This run uses the IHP SG13G2 PDK with a modified .lib file. The gates' delay, capacitance and power values were changed, so the results differ from those of the original IHP SG13G2. The other PDK files (.lef, .gds, wire RC) are unchanged.

## config.mk

```make
export PLATFORM = ihp-sg13g2
export DESIGN_NAME = p_mul_issue_flat
export DESIGN_NICKNAME = d
export VERILOG_FILES = /design/src/rtl/p_mul_issue_if.sv /design/src/rtl/p_mul_issue.sv /design/src/flat_wrapper.sv
export SDC_FILE = /design/constraint.sdc
export NUM_CORES = 1
export LEC_CHECK = 0
export BUFFER_PORTS_ARGS = -buffer_cell sg13g2_buf_2
export CORE_UTILIZATION = 50
export DETAILED_ROUTE_END_ITERATION = 8
export GPL_TIMING_DRIVEN = 0
export LIB_FILES = /design/modified/sg13g2_stdcell_typ_1p20V_25C.lib
export PLACE_DENSITY = 0.88
export SLEW_MARGIN = 20
export SYNTH_ARGS = -nofsm -noshare
export SYNTH_HDL_FRONTEND = slang
export SYNTH_SLANG_ARGS = --single-unit
```

## constraint.sdc

```tcl
create_clock -name clock -period 1.6 [get_ports clock]
set_input_delay 0.32 -clock clock [delete_from_list [all_inputs] [get_ports clock]]
set_output_delay 0.32 -clock clock [all_outputs]
set_load 0.01 [all_outputs]
```

## src/rtl/p_mul_issue_if.sv

```systemverilog
// Request, multiplier and response channels of the packed-multiplier issue sequencer.
// master = the sequencer, slave = the issue stage / multiplier / response consumer side.
interface p_mul_issue_if;
  logic        req_valid, req_ready;
  logic [1:0]  req_op;
  logic        req_clmul;
  logic [4:0]  req_pw;
  logic [31:0] req_rs1, req_rs2;

  logic        mul_valid, mul_ready, mul_l, mul_h, mul_clmul;
  logic [4:0]  mul_pw;
  logic [31:0] mul_crs1, mul_crs2, mul_result;

  logic        rsp_valid, rsp_ready, rsp_err;
  logic [31:0] rsp_lo, rsp_hi;

  modport master (
    input  req_valid, req_op, req_clmul, req_pw, req_rs1, req_rs2,
    output req_ready,
    output mul_valid, mul_l, mul_h, mul_clmul, mul_pw, mul_crs1, mul_crs2,
    input  mul_ready, mul_result,
    output rsp_valid, rsp_lo, rsp_hi, rsp_err,
    input  rsp_ready
  );

  modport slave (
    output req_valid, req_op, req_clmul, req_pw, req_rs1, req_rs2,
    input  req_ready,
    input  mul_valid, mul_l, mul_h, mul_clmul, mul_pw, mul_crs1, mul_crs2,
    output mul_ready, mul_result,
    input  rsp_valid, rsp_lo, rsp_hi, rsp_err,
    output rsp_ready
  );
endinterface

```

## src/rtl/p_mul_issue.sv

```systemverilog
// Issue sequencer for the packed multiplier: one or two valid/ready transfers per command, buffered response.
// Optional macro P_MUL_ISSUE_TIMEOUT_EN aborts a transfer stalled for TIMEOUT cycles with an error response.
module p_mul_issue #(
  parameter int TIMEOUT = 255,
  parameter int TO_W    = 8
) (
  input  logic           clock,
  input  logic           resetn,
  p_mul_issue_if.master  bus
);
  typedef enum logic [1:0] {IDLE, ISSUE_A, ISSUE_B, RESP} state_t;

  if (TIMEOUT >= (1 << TO_W)) begin : g_bad_timeout
    $error("TIMEOUT does not fit in TO_W bits");
  end

  state_t state, state_nxt;
  logic   wide_q;
  logic   xfer_done;
  logic   abort;

  assign xfer_done = bus.mul_valid && bus.mul_ready;

`ifdef P_MUL_ISSUE_TIMEOUT_EN
  logic [TO_W-1:0] to_cnt;

  // Counter idles at 0 whenever no request is pending, so entry to either issue state starts clean.
  always_ff @(posedge clock or negedge resetn) begin
    if (!resetn)                           to_cnt <= '0;
    else if (!bus.mul_valid || bus.mul_ready) to_cnt <= '0;
    else                                   to_cnt <= to_cnt + 1'b1;
  end

  assign abort = bus.mul_valid && !bus.mul_ready && (to_cnt == TO_W'(TIMEOUT - 1));
`else
  assign abort = 1'b0;
`endif

  always_ff @(posedge clock or negedge resetn) begin
    if (!resetn) state <= IDLE;
    else         state <= state_nxt;
  end

  always_comb begin
    state_nxt = state;
    case (state)
      IDLE:    if (bus.req_valid) state_nxt = (bus.req_op == 2'b11) ? RESP : ISSUE_A;
      ISSUE_A: if (xfer_done)     state_nxt = wide_q ? ISSUE_B : RESP;
               else if (abort)    state_nxt = RESP;
      ISSUE_B: if (xfer_done || abort) state_nxt = RESP;
      RESP:    if (bus.rsp_ready) state_nxt = IDLE;
      default:                    state_nxt = IDLE;
    endcase
  end

  always_comb begin
    bus.req_ready = (state == IDLE);
  end

  always_ff @(posedge clock or negedge resetn) begin
    if (!resetn) begin
      bus.mul_valid <= 1'b0;
      bus.mul_l     <= 1'b0;
      bus.mul_h     <= 1'b0;
      bus.mul_clmul <= 1'b0;
      bus.mul_pw    <= '0;
      bus.mul_crs1  <= '0;
      bus.mul_crs2  <= '0;
      bus.rsp_valid <= 1'b0;
      bus.rsp_err   <= 1'b0;
      bus.rsp_lo    <= '0;
      bus.rsp_hi    <= '0;
      wide_q        <= 1'b0;
    end else begin
      case (state)
        IDLE: if (bus.req_valid) begin
          if (bus.req_op == 2'b11) begin
            bus.rsp_valid <= 1'b1;
            bus.rsp_err   <= 1'b1;
            bus.rsp_lo    <= '0;
            bus.rsp_hi    <= '0;
          end else begin
            bus.mul_valid <= 1'b1;
            bus.mul_l     <= (bus.req_op != 2'b01);
            bus.mul_h     <= (bus.req_op == 2'b01);
            bus.mul_clmul <= bus.req_clmul;
            bus.mul_pw    <= bus.req_pw;
            bus.mul_crs1  <= bus.req_rs1;
            bus.mul_crs2  <= bus.req_rs2;
            wide_q        <= (bus.req_op == 2'b10);
          end
        end
        ISSUE_A: if (xfer_done) begin
          bus.rsp_lo <= bus.mul_result;
          if (wide_q) begin
            // Flip to the high half with no bubble; operands stay put.
            bus.mul_l <= 1'b0;
            bus.mul_h <= 1'b1;
          end else begin
            bus.rsp_hi    <= '0;
            bus.mul_valid <= 1'b0;
            bus.rsp_valid <= 1'b1;
          end
        end else if (abort) begin
          bus.mul_valid <= 1'b0;
          bus.rsp_lo    <= '0;
          bus.rsp_hi    <= '0;
          bus.rsp_err   <= 1'b1;
          bus.rsp_valid <= 1'b1;
        end
        ISSUE_B: if (xfer_done) begin
          bus.rsp_hi    <= bus.mul_result;
          bus.mul_valid <= 1'b0;
          bus.rsp_valid <= 1'b1;
        end else if (abort) begin
          bus.mul_valid <= 1'b0;
          bus.rsp_lo    <= '0;
          bus.rsp_hi    <= '0;
          bus.rsp_err   <= 1'b1;
          bus.rsp_valid <= 1'b1;
        end
        RESP: if (bus.rsp_ready) begin
          bus.rsp_valid <= 1'b0;
          bus.rsp_err   <= 1'b0;
        end
        default: ;
      endcase
    end
  end
endmodule

```

## src/flat_wrapper.sv

```systemverilog
// flat-port wrapper written by rule: the top's interface ports become plain ports
module p_mul_issue_flat 
#(
  parameter int TIMEOUT = 255,
  parameter int TO_W    = 8
)
  (clock, resetn, bus_req_valid, bus_req_op, bus_req_clmul, bus_req_pw, bus_req_rs1, bus_req_rs2, bus_req_ready, bus_mul_valid, bus_mul_l, bus_mul_h, bus_mul_clmul, bus_mul_pw, bus_mul_crs1, bus_mul_crs2, bus_mul_ready, bus_mul_result, bus_rsp_valid, bus_rsp_lo, bus_rsp_hi, bus_rsp_err, bus_rsp_ready);
  p_mul_issue_if bus_i ();
  input  logic clock;
  input  logic resetn;
  input wire logic [$bits(bus_i.req_valid)-1:0] bus_req_valid;
  input wire logic [$bits(bus_i.req_op)-1:0] bus_req_op;
  input wire logic [$bits(bus_i.req_clmul)-1:0] bus_req_clmul;
  input wire logic [$bits(bus_i.req_pw)-1:0] bus_req_pw;
  input wire logic [$bits(bus_i.req_rs1)-1:0] bus_req_rs1;
  input wire logic [$bits(bus_i.req_rs2)-1:0] bus_req_rs2;
  output wire logic [$bits(bus_i.req_ready)-1:0] bus_req_ready;
  output wire logic [$bits(bus_i.mul_valid)-1:0] bus_mul_valid;
  output wire logic [$bits(bus_i.mul_l)-1:0] bus_mul_l;
  output wire logic [$bits(bus_i.mul_h)-1:0] bus_mul_h;
  output wire logic [$bits(bus_i.mul_clmul)-1:0] bus_mul_clmul;
  output wire logic [$bits(bus_i.mul_pw)-1:0] bus_mul_pw;
  output wire logic [$bits(bus_i.mul_crs1)-1:0] bus_mul_crs1;
  output wire logic [$bits(bus_i.mul_crs2)-1:0] bus_mul_crs2;
  input wire logic [$bits(bus_i.mul_ready)-1:0] bus_mul_ready;
  input wire logic [$bits(bus_i.mul_result)-1:0] bus_mul_result;
  output wire logic [$bits(bus_i.rsp_valid)-1:0] bus_rsp_valid;
  output wire logic [$bits(bus_i.rsp_lo)-1:0] bus_rsp_lo;
  output wire logic [$bits(bus_i.rsp_hi)-1:0] bus_rsp_hi;
  output wire logic [$bits(bus_i.rsp_err)-1:0] bus_rsp_err;
  input wire logic [$bits(bus_i.rsp_ready)-1:0] bus_rsp_ready;
  assign bus_i.req_valid = bus_req_valid;
  assign bus_i.req_op = bus_req_op;
  assign bus_i.req_clmul = bus_req_clmul;
  assign bus_i.req_pw = bus_req_pw;
  assign bus_i.req_rs1 = bus_req_rs1;
  assign bus_i.req_rs2 = bus_req_rs2;
  assign bus_req_ready = bus_i.req_ready;
  assign bus_mul_valid = bus_i.mul_valid;
  assign bus_mul_l = bus_i.mul_l;
  assign bus_mul_h = bus_i.mul_h;
  assign bus_mul_clmul = bus_i.mul_clmul;
  assign bus_mul_pw = bus_i.mul_pw;
  assign bus_mul_crs1 = bus_i.mul_crs1;
  assign bus_mul_crs2 = bus_i.mul_crs2;
  assign bus_i.mul_ready = bus_mul_ready;
  assign bus_i.mul_result = bus_mul_result;
  assign bus_rsp_valid = bus_i.rsp_valid;
  assign bus_rsp_lo = bus_i.rsp_lo;
  assign bus_rsp_hi = bus_i.rsp_hi;
  assign bus_rsp_err = bus_i.rsp_err;
  assign bus_i.rsp_ready = bus_rsp_ready;
  p_mul_issue #(.TIMEOUT(TIMEOUT), .TO_W(TO_W)) u_core (.clock(clock), .resetn(resetn), .bus(bus_i));
endmodule
```

## ihp-sg13g2_excerpts/config.mk

```make
# From ihp-sg13g2/config.mk (excerpt)
# The design's config.mk overrides what is set with ?=.
export DONT_USE_CELLS += \
sg13g2_lgcp_1 \
sg13g2_sighold \
sg13g2_slgcp_1 \
sg13g2_dfrbp_2
export IO_PLACER_V ?= Metal2
export IO_PLACER_H ?= Metal3
export MIN_ROUTING_LAYER    ?= Metal2
export MAX_ROUTING_LAYER    ?= Metal5
```

## ihp-sg13g2_excerpts/tech.lef

```lef
# From ihp-sg13g2/lef/sg13g2_tech.lef (excerpt)
LAYER Metal2
  TYPE ROUTING ;
  DIRECTION VERTICAL ;
  PITCH 0.48 ;
  WIDTH 0.20 ;
END Metal2
LAYER Metal3
  TYPE ROUTING ;
  DIRECTION HORIZONTAL ;
  PITCH 0.42 ;
  WIDTH 0.20 ;
END Metal3
LAYER Metal4
  TYPE ROUTING ;
  DIRECTION VERTICAL ;
  PITCH 0.48 ;
  WIDTH 0.20 ;
END Metal4
LAYER Metal5
  TYPE ROUTING ;
  DIRECTION HORIZONTAL ;
  PITCH 0.42 ;
  WIDTH 0.20 ;
END Metal5
# From ihp-sg13g2/lef/sg13g2_stdcell.lef (excerpt)
SITE CoreSite
  CLASS CORE ;
  SIZE 0.48 BY 3.78 ;
END CoreSite
```

## ihp-sg13g2_excerpts/setRC.tcl

```tcl
# From ihp-sg13g2/setRC.tcl (excerpt)
# Resistance in kohm and capacitance in pF, per um of wire. Final timing uses extracted values instead.
set_layer_rc -layer Metal2 -resistance 2.53519E-03 -capacitance 1.69121E-04
set_layer_rc -layer Metal3 -resistance 1.54329E-03 -capacitance 1.82832E-04
set_layer_rc -layer Metal4 -resistance 6.31424E-04 -capacitance 1.66454E-04
set_layer_rc -layer Metal5 -resistance 6.84051E-04 -capacitance 8.57431E-05
set_wire_rc -signal -resistance 2.07259E-03 -capacitance 1.73072E-04
set_wire_rc -clock -resistance 2.48603E-03 -capacitance 1.44812E-04
```

## ihp-sg13g2_excerpts/modified/cells.lib

```liberty
/* modified .lib: these are not the original PDK's values */
/* An excerpt, not the whole library; the values are the modified ones that the flow read. It holds,
   for a selection of cell families, the type with the most total area after synthesis. Some cells
   of the worst setup path after synthesis are included. Delay tables are given for some arcs of
   that path, cut to the rows and columns near its slews and loads. Of an arc's conditions, only
   those that set its delay on the path are kept. The other tables are samples, cut to their first
   index points. Other cells, attributes and tables are omitted. */
/* /design/modified/sg13g2_stdcell_typ_1p20V_25C.lib (modified) */
library (sg13g2_stdcell_typ_1p20V_25C) {
  delay_model : table_lookup;
  capacitive_load_unit (1,pf);
  leakage_power_unit : "1pW";
  time_unit : "1ns";
  voltage_unit : "1V";
  input_threshold_pct_fall : 50;
  input_threshold_pct_rise : 50;
  nom_voltage : 1.2;
  output_threshold_pct_fall : 50;
  output_threshold_pct_rise : 50;
  slew_lower_threshold_pct_fall : 20;
  slew_lower_threshold_pct_rise : 20;
  slew_upper_threshold_pct_fall : 80;
  slew_upper_threshold_pct_rise : 80;
  power_lut_template (POWER_7x7ds1) {
    variable_1 : input_transition_time;
    variable_2 : total_output_net_capacitance;
  }
  lu_table_template (TIMING_DELAY_7x7ds1) {
    variable_1 : input_net_transition;
    variable_2 : total_output_net_capacitance;
  }
  power_lut_template (passive_POWER_7x1ds1) {
    variable_1 : input_transition_time;
  }
  cell (sg13g2_a21o_1) {
    area : 12.7008;
    cell_leakage_power : 231.112;
    pin (X) {
      direction : "output";
      function : "((A1*A2)+B1)";
      max_capacitance : 0.3;
    }
    pin (A1) {
      direction : "input";
      capacitance : 0.00244582;
    }
    pin (A2) {
      direction : "input";
      capacitance : 0.00252661;
    }
    pin (B1) {
      direction : "input";
      capacitance : 0.00236847;
    }
  }
  cell (sg13g2_a21oi_2) {
    area : 14.5152;
    pin (Y) {
      direction : "output";
      function : "!((A1*A2)+B1)";
      max_capacitance : 0.6;
      timing () {
        related_pin : "A2";
        timing_sense : negative_unate;
        timing_type : combinational;
        cell_rise (TIMING_DELAY_7x7ds1) {
          index_1 ("0.0186, 0.0966, 0.174");
          index_2 ("0.001, 0.0468");
          values ( \
            "0.0846524, 0.3083", \
            "0.130391, 0.363301", \
            "0.156928, 0.409507" \
          );
        }
      }
    }
    pin (A1) {
      direction : "input";
      capacitance : 0.00523174;
    }
    pin (A2) {
      direction : "input";
      capacitance : 0.00547225;
    }
    pin (B1) {
      direction : "input";
      capacitance : 0.0050761;
    }
  }
  cell (sg13g2_and2_1) {
    area : 9.072;
    cell_leakage_power : 126.601;
    pin (X) {
      direction : "output";
      function : "(A*B)";
      max_capacitance : 0.3;
      timing () {
        related_pin : "A";
        timing_sense : positive_unate;
        timing_type : combinational;
        cell_rise (TIMING_DELAY_7x7ds1) {
          index_1 ("0.0186, 0.0966, 0.174");
          index_2 ("0.001, 0.0234");
          values ( \
            "0.0629826, 0.128328", \
            "0.0935628, 0.159833", \
            "0.11363, 0.180685" \
          );
        }
      }
    }
    pin (A) {
      direction : "input";
      capacitance : 0.00213575;
    }
    pin (B) {
      direction : "input";
      capacitance : 0.00213034;
    }
  }
  cell (sg13g2_buf_8) {
    area : 23.5872;
    cell_leakage_power : 741.178;
    pin (X) {
      direction : "output";
      function : "A";
      max_capacitance : 2.4;
      timing () {
        related_pin : "A";
        timing_sense : positive_unate;
        timing_type : combinational;
        cell_fall (TIMING_DELAY_7x7ds1) {
          index_1 ("0.174, 0.3294");
          index_2 ("0.001, 0.1872");
          values ( \
            "0.143678, 0.222932", \
            "0.184775, 0.269651" \
          );
        }
      }
      internal_power () {
        related_pin : "A";
        rise_power (POWER_7x7ds1) {
          index_1 ("0.0186, 0.0966");
          index_2 ("0.001, 0.1872");
          values ( \
            "0.0276795, 0.0308452", \
            "0.0271343, 0.0293248" \
          );
        }
      }
    }
    pin (A) {
      direction : "input";
      capacitance : 0.00796618;
    }
  }
  cell (sg13g2_dfrbpq_1) {
    area : 48.9888;
    cell_leakage_power : 444.149;
    pin (Q) {
      direction : "output";
      function : "IQ";
      max_capacitance : 0.3;
      timing () {
        related_pin : "CLK";
        timing_sense : non_unate;
        timing_type : rising_edge;
        cell_rise (TIMING_DELAY_7x7ds1) {
          index_1 ("0.0186, 0.0966, 0.174");
          index_2 ("0.001, 0.0234, 0.039, 0.0648");
          values ( \
            "0.186011, 0.263652, 0.315198, 0.400723", \
            "0.230721, 0.309045, 0.360729, 0.445829", \
            "0.261267, 0.339448, 0.391118, 0.476205" \
          );
        }
      }
    }
    pin (CLK) {
      direction : "input";
      capacitance : 0.00301895;
      internal_power () {
        rise_power (passive_POWER_7x1ds1) {
          index_1 ("0.0186, 0.0966");
          values ( \
            "0.0086165, 0.00831519" \
          );
        }
      }
    }
    pin (D) {
      direction : "input";
      capacitance : 0.00154739;
    }
    pin (RESET_B) {
      direction : "input";
      capacitance : 0.00554446;
    }
    ff (IQ,IQN) {
      clear : "RESET_B'";
      clocked_on : "CLK";
      next_state : "D";
    }
  }
  cell (sg13g2_inv_1) {
    area : 5.4432;
    cell_leakage_power : 94.5048;
    pin (Y) {
      direction : "output";
      function : "!(A)";
      max_capacitance : 0.3;
      timing () {
        related_pin : "A";
        timing_sense : negative_unate;
        timing_type : combinational;
        cell_rise (TIMING_DELAY_7x7ds1) {
          index_1 ("0.0186, 0.0966, 0.174");
          index_2 ("0.001, 0.0234");
          values ( \
            "0.0341374, 0.140929", \
            "0.0661234, 0.211449", \
            "0.0821024, 0.26731" \
          );
        }
      }
    }
    pin (A) {
      direction : "input";
      capacitance : 0.00298215;
    }
  }
  cell (sg13g2_mux2_1) {
    area : 18.144;
    cell_leakage_power : 263.583;
    pin (X) {
      direction : "output";
      function : "(!S*A0)+(S*A1)";
      max_capacitance : 0.3;
      timing () {
        related_pin : "S";
        timing_sense : negative_unate;
        timing_type : combinational;
        when : "(A0 * !A1)";
        cell_rise (TIMING_DELAY_7x7ds1) {
          index_1 ("0.0186, 0.0966, 0.174");
          index_2 ("0.001, 0.0234");
          values ( \
            "0.164098, 0.262422", \
            "0.211385, 0.309857", \
            "0.240794, 0.339228" \
          );
        }
      }
      internal_power () {
        related_pin : "S";
        rise_power (POWER_7x7ds1) {
          index_1 ("0.0186, 0.0966");
          index_2 ("0.001, 0.0234");
          values ( \
            "0.00753372, 0.00784962", \
            "0.00745791, 0.00775779" \
          );
        }
      }
    }
    pin (A0) {
      direction : "input";
      capacitance : 0.00255811;
    }
    pin (A1) {
      direction : "input";
      capacitance : 0.00265384;
    }
    pin (S) {
      direction : "input";
      capacitance : 0.00464629;
    }
  }
  cell (sg13g2_nand2_1) {
    area : 7.2576;
    cell_leakage_power : 103.994;
    pin (Y) {
      direction : "output";
      function : "!(A*B)";
      max_capacitance : 0.3;
    }
    pin (A) {
      direction : "input";
      capacitance : 0.00363627;
    }
    pin (B) {
      direction : "input";
      capacitance : 0.00375243;
    }
  }
  cell (sg13g2_nand2_2) {
    area : 10.8864;
    pin (Y) {
      direction : "output";
      function : "!(A*B)";
      max_capacitance : 0.6;
      timing () {
        related_pin : "A";
        timing_sense : negative_unate;
        timing_type : combinational;
        cell_fall (TIMING_DELAY_7x7ds1) {
          index_1 ("0.0186, 0.0966, 0.174");
          index_2 ("0.001, 0.0468");
          values ( \
            "0.0441368, 0.204294", \
            "0.0773761, 0.270117", \
            "0.0961304, 0.32729" \
          );
        }
      }
    }
    pin (A) {
      direction : "input";
      capacitance : 0.00704544;
    }
    pin (B) {
      direction : "input";
      capacitance : 0.00719854;
    }
  }
  cell (sg13g2_nor2b_1) {
    area : 9.072;
    cell_leakage_power : 221.439;
    pin (Y) {
      direction : "output";
      function : "!(A+!B_N)";
      max_capacitance : 0.3;
      timing () {
        related_pin : "A";
        timing_sense : negative_unate;
        timing_type : combinational;
        cell_rise (TIMING_DELAY_7x7ds1) {
          index_1 ("0.0186, 0.0966");
          index_2 ("0.001, 0.0234");
          values ( \
            "0.052983, 0.252132", \
            "0.0873812, 0.30504" \
          );
        }
      }
    }
    pin (A) {
      direction : "input";
      capacitance : 0.00356665;
    }
    pin (B_N) {
      direction : "input";
      capacitance : 0.00276443;
    }
  }
  cell (sg13g2_o21ai_1) {
    area : 9.072;
    cell_leakage_power : 220.354;
    pin (Y) {
      direction : "output";
      function : "!((A1+A2)*B1)";
      max_capacitance : 0.3;
      timing () {
        related_pin : "A1";
        timing_sense : negative_unate;
        timing_type : combinational;
        cell_rise (TIMING_DELAY_7x7ds1) {
          index_1 ("0.0186, 0.0966, 0.174");
          index_2 ("0.001, 0.0234, 0.039");
          values ( \
            "0.0848887, 0.284006, 0.42035", \
            "0.121092, 0.325161, 0.461863", \
            "0.144633, 0.360382, 0.497585" \
          );
        }
      }
    }
    pin (A1) {
      direction : "input";
      capacitance : 0.00296696;
    }
    pin (A2) {
      direction : "input";
      capacitance : 0.00293973;
    }
    pin (B1) {
      direction : "input";
      capacitance : 0.00282447;
    }
  }
  cell (sg13g2_or2_2) {
    area : 10.8864;
    cell_leakage_power : 188.293;
    pin (X) {
      direction : "output";
      function : "(A+B)";
      max_capacitance : 0.6;
      timing () {
        related_pin : "A";
        timing_sense : positive_unate;
        timing_type : combinational;
        cell_rise (TIMING_DELAY_7x7ds1) {
          index_1 ("0.0186, 0.0966");
          index_2 ("0.001, 0.0468");
          values ( \
            "0.061917, 0.128514", \
            "0.100553, 0.167865" \
          );
        }
      }
    }
    pin (A) {
      direction : "input";
      capacitance : 0.00257889;
    }
    pin (B) {
      direction : "input";
      capacitance : 0.00239781;
    }
  }
}
```

Results with the modified .lib:
### The excerpt's cells in the synthesized netlist

Cells by type
* dfrbpq_1: count 142, area of all instances 6956.4 µm²
* mux2_1: count 101, area of all instances 1832.5 µm²
* buf_8: count 17, area of all instances 401.0 µm²
* nor2b_1: count 34, area of all instances 308.4 µm²
* o21ai_1: count 32, area of all instances 290.3 µm²
* nand2_1: count 39, area of all instances 283.0 µm²
* inv_1: count 38, area of all instances 206.8 µm²
* a21o_1: count 6, area of all instances 76.2 µm²
* nand2_2: count 2, area of all instances 21.8 µm²
* and2_1: count 2, area of all instances 18.1 µm²
* a21oi_2: count 1, area of all instances 14.5 µm²
* or2_2: count 1, area of all instances 10.9 µm²
* types not in the excerpt (16): count 35, area of all instances 420.8 µm²
* all cells: count 450, area of all instances 10840.9 µm²

### Slew, load and delay along the worst setup path after synthesis

No wires, ideal clock.

* path kind: register -> register
* launch clock arrival: 0.0000 ns

Arcs
* dfrbpq_1: pins CLK -> Q, edge in and out rise -> rise, slew at the input 0.0000 ns, load capacitance 0.0261 pF, arc delay 0.2618 ns, output arrival 0.2618 ns
* buf_16: pins A -> X, edge in and out rise -> rise, slew at the input 0.1357 ns, load capacitance 0.0228 pF, arc delay 0.1270 ns, output arrival 0.3888 ns
* nand2_2: pins A -> Y, edge in and out rise -> fall, slew at the input 0.0292 ns, load capacitance 0.0105 pF, arc delay 0.0828 ns, output arrival 0.4716 ns
* a21oi_2: pins A2 -> Y, edge in and out fall -> rise, slew at the input 0.0716 ns, load capacitance 0.0075 pF, arc delay 0.1484 ns, output arrival 0.6199 ns
* nand2_2: pins B -> Y, edge in and out rise -> fall, slew at the input 0.1012 ns, load capacitance 0.0373 pF, arc delay 0.2359 ns, output arrival 0.8559 ns
* buf_8: pins A -> X, edge in and out fall -> fall, slew at the input 0.1987 ns, load capacitance 0.0460 pF, arc delay 0.1696 ns, output arrival 1.0255 ns
* mux2_1: pins S -> X, edge in and out fall -> rise, slew at the input 0.0454 ns, load capacitance 0.0015 pF, arc delay 0.1827 ns, output arrival 1.2082 ns

* data arrival time: 1.2082 ns
* required time: 1.4543 ns
* slack: 0.2462 ns

Results with the modified .lib:
==> summary by stage <==
Worst setup path
The depth of the most critical reg-to-reg path is 9. In this run the register-to-register setup slack is 0.07 ns. The critical path data required time is 1.28 ns. In this run the worst path has a maximum fanout of 6. The worst setup path is captured at an output port. The launching element type of the critical path is a register. The critical path is of the register to output port type.

The beginning of the worst register-to-register path is u_core.state[0]. Data arrives at the worst endpoint at 1.21 ns. In this run the critical register-to-register path is captured at u_core.bus.rsp_lo[8].

Pwr
For this design the static power due to leakage is 532 nW. Across the VDD grid, the largest voltage drop is 11.3 mV. The total power is 13.7 mW. Dividing total power by cell area gives a power density of 885 nW/um^2.

Finish
The multi-input combinational cells in the finished layout cover a total of 3160 um^2. The number of antenna diodes in the final layout is 0. The non-filler instance count after layout is 816. The commonest non-fill, non-tap cell in the layout is sg13g2_buf_2.

The library cells used most frequently in the layout, excluding fill and tap cells, are sg13g2_buf_2, sg13g2_dfrbpq_1, sg13g2_mux2_1. The final-layout fill cell count is 817. Of the cells placed in the final design, the portion with a size suffix greater than 1 is 0.440. The sequential cells in the finished layout cover a total of 6960 um^2. The area overhead of the layout relative to synthesis is 42.3%. For this run, the post-layout net count is 913.

Yosys
Of the total synthesized cell area, the portion taken by XOR and XNOR cells is 0. The synthesized netlist occupies a cell area of 10,800 um^2. After synthesis, the largest family of logic cells by area is multiplexers.

The area fraction in compound gates after synthesis came to 0.0423. The count of different cell masters after synthesis is 28. Synthesis produced 450 cells. Of the total synthesized cell area, the portion taken by AND, OR, NAND and NOR gates is 0.0720. Counting every net in the synthesized netlist gives 559.

The share of the Yosys chip area taken by registers is 0.642. The mean cell area of the mapped netlist is 24.1 um^2. The portion of synthesized area spent on multiplexers is 0.175. The number of warnings issued by yosys is 1.

The synthesis-stage register bit count is 142.

STA
The final setup slack of the worst path is 0.0707 ns. The number of max-fanout violations in the final report was 1. The slew at the pin closest to its max-slew limit is 0.325 ns. The final number of max-transition violations is 0.

The aggregate negative setup slack is 0 ns. In the finished design, the share of the clock period the worst path needs comes to 0.956. The worst path in the final design needs a cycle of 1.53 ns, including I/O delays and setup. The highest attainable clock frequency is 0.654 GHz.

The count of final setup violators is 0. Headroom to the max-slew limit came out at 0.870. The number of failing hold endpoints at the final stage is 0. Clock skew on the completed layout was measured at 0.00717 ns.

Detailed routing
The DRC violation count after routing is 0. The total wirelength of the detailed-routed design is 27,700 um. After detailed routing, the average wire length per cell comes to 34.0 um.

Detailed routing placed a total of 12,000 um of wire on Metal3. After detailed routing, the number of vias per cell comes to 5.74. The violation count after the first detailed-routing iteration is 310. Detailed routing placed a total of 532 um of wire on Metal4. The Metal2 layer wirelength in the final routing is 15,200 um. The number of iterations in the first detailed-routing pass is 4. The vias after detailed routing is 4,680. The detail route stage leaves a number of antenna-violating nets equal to 0.

CTS
The TritonCTS buffer count is 49. After clock tree synthesis, the flow added hold-fix buffers numbering 0. The clock tree root buffer cell is sg13g2_buf_8. After clock tree synthesis, the clock-pin slew on the worst setup and hold paths is 0.03 ns. The deepest level of the CTS H-tree is 5. The clock latency reported for the late side of the worst-skew pair is 0.43 ns. The clock passes through at most 3 buffers. TritonCTS built the clock tree.

The clock net in this run drives a total of 142 sinks.

Floorplanning
The region available for standard cell placement spans 21,100 um^2. The die is 182 um wide. The flow inserted 0 tap cells. The floorplan step set the die height to 182 um.

Pin placement for this block handled 249 I/O pins. The starting utilization of the core area is 0.514. The die footprint is 33,200 um^2. The number of placement rows is 38.

Min path
The source of the worst hold timing path is bus_mul_result[19]. The path class of the tightest hold or removal check is primary input to register. The sink of the worst hold path is u_core.bus.rsp_hi[19]. Along the worst hold path, the cell count comes to 3.

Placed design
Before CTS, the worst setup slack after placement is -0.575 ns. The count of buffers from port buffering is 247. After detailed placement, the design holds a cell count of 744. The routability congestion estimate is 0.549.

The half-perimeter wire length after detailed placement is 20,100 um.

GRT
The maximum number of pins on one net before global-route repair is 17. The total overflow left after global routing is 0. The initial antenna violation count is 0. The first-pass GRT wire length is 40,700 um.

The via count of the first global-routing pass is 4,932. Across every metal layer, demand over resource in global routing totals 0.111.

Status
The final reports fail on fanout limit. The flow ran to the end, but the final reports show violations.

Run
The count of max-cap constraint violations is 0.
state kept, by name (all words and copies together), names as in the netlist:
name and flops:
u_core.bus.mul_clmul 1, u_core.bus.mul_crs1 32, u_core.bus.mul_crs2 32, u_core.bus.mul_h 1, u_core.bus.mul_l 1, u_core.bus.mul_pw 5
u_core.bus.mul_valid 1, u_core.bus.rsp_err 1, u_core.bus.rsp_hi 32, u_core.bus.rsp_lo 32, u_core.bus.rsp_valid 1, u_core.state 2
u_core.wide_q 1
cells in the mapped netlist:
| master | instances | area share |
|---|---|---|
| sg13g2_buf_8 | 17 | 0.037 |
| sg13g2_nand2_2 | 2 | 0.0020 |
| sg13g2_dfrbpq_1 | 142 | 0.64 |
| sg13g2_buf_1 | 2 | 0.0013 |
| sg13g2_buf_16 | 1 | 0.0042 |
| sg13g2_a22oi_1 | 3 | 0.0030 |
| sg13g2_buf_4 | 4 | 0.0054 |
| sg13g2_a21oi_2 | 1 | 0.0013 |
| sg13g2_buf_2 | 3 | 0.0025 |
| sg13g2_o21ai_1 | 32 | 0.027 |
| sg13g2_or2_1 | 1 | 0.00084 |
| sg13g2_nor3_1 | 1 | 0.00084 |
| sg13g2_mux2_2 | 3 | 0.0055 |
| sg13g2_and2_1 | 2 | 0.0017 |
| sg13g2_a21oi_1 | 5 | 0.0042 |
| sg13g2_a21o_1 | 6 | 0.0070 |
| sg13g2_nand2b_1 | 1 | 0.00084 |
| sg13g2_nand3b_1 | 2 | 0.0023 |
| sg13g2_nor2_2 | 2 | 0.0020 |
| sg13g2_or2_2 | 1 | 0.0010 |
| sg13g2_nor2_1 | 3 | 0.0020 |
| sg13g2_nand3_1 | 2 | 0.0017 |
| sg13g2_inv_1 | 38 | 0.019 |
| sg13g2_nor4_1 | 1 | 0.0010 |
| sg13g2_nor2b_1 | 34 | 0.028 |
| sg13g2_mux2_1 | 101 | 0.17 |
| sg13g2_and3_1 | 1 | 0.0012 |
| sg13g2_nand2_1 | 39 | 0.026 |
worst max path at each step:
| stage | start | end | slack (ns) | cells past startpoint |
|---|---|---|---|---|
| floorplan | u_core.bus.mul_valid | u_core.bus.rsp_lo[10] | 0.25 | 6 |
| global placement | resetn | u_core.bus.rsp_hi[17] | -1.06 | 1 |
| detailed placement | u_core.state[1] | u_core.bus.rsp_hi[15] | -0.58 | 10 |
| CTS | u_core.state[1] | bus_req_ready | -0.0008 | 7 |
| global route | u_core.state[0] | u_core.bus.mul_crs2[27] | -0.002 | 8 |
| finish | u_core.state[0] | bus_req_ready | 0.07 | 6 |
worst max-delay path, cell delays in order (launching register included):
cell and delay [ns]:
sg13g2_dfrbpq_1 0.21, sg13g2_buf_8 0.10, sg13g2_nor2_2 0.11, sg13g2_buf_8 0.13, sg13g2_buf_16 0.09, sg13g2_buf_16 0.07, sg13g2_buf_8 0.07
layer usage:
layer / up-vias / share of wire / global-route usage
Metal1: 2345 / - / -
Metal2: 2236 / 0.55 / 0.292
Metal3: 99 / 0.43 / 0.166
Metal4: 0 / 0.019 / 0.000946
Metal5: - / 0 / 0
final cells by class:
cell class                 count  area share
inverter                      38      0.0134
clock inverter                14     0.00494
timing repair buffer         304       0.190
buffer                        26      0.0386
sequential                   142       0.451
multi-input combinational    243       0.204
clock buffer                  49      0.0975
stage by stage:
stage / utilization / hold slack, ns / area [um^2]
5_1_grt: 0.731 / 0.0957 / 15400
6_report: 0.731 / 0.122 / 15400
3_5_place_dp: 0.636 / 0.375 / 13400
3_3_place_gp: 0.620 / 0.375 / 13100
4_1_cts: 0.728 / 0.101 / 15400
2_1_floorplan: - / 0.394 / 10800
what timing repair did:
action,CTS,global route
pin swaps,4,5
setup buffers,12,1
endpoints found under the setup margin,121,107
gates resized for setup,46,21
report_power, final:
| group | total, mW | switching, mW | internal (mW) |
|---|---|---|---|
| Clock | 3.56 | 1.31 | 2.26 |
| Sequential | 6.07 | 0.585 | 5.49 |
| Combinational | 4.03 | 1.95 | 2.08 |
cells by family after synthesis:
family	after synthesis
flip-flops	142
multiplexers	104
AND/OR/NAND/NOR	92
buffers and inverters	65
AO/OA/AOI/OAI	47
Note: power is estimated with default switching activity, not from simulation.
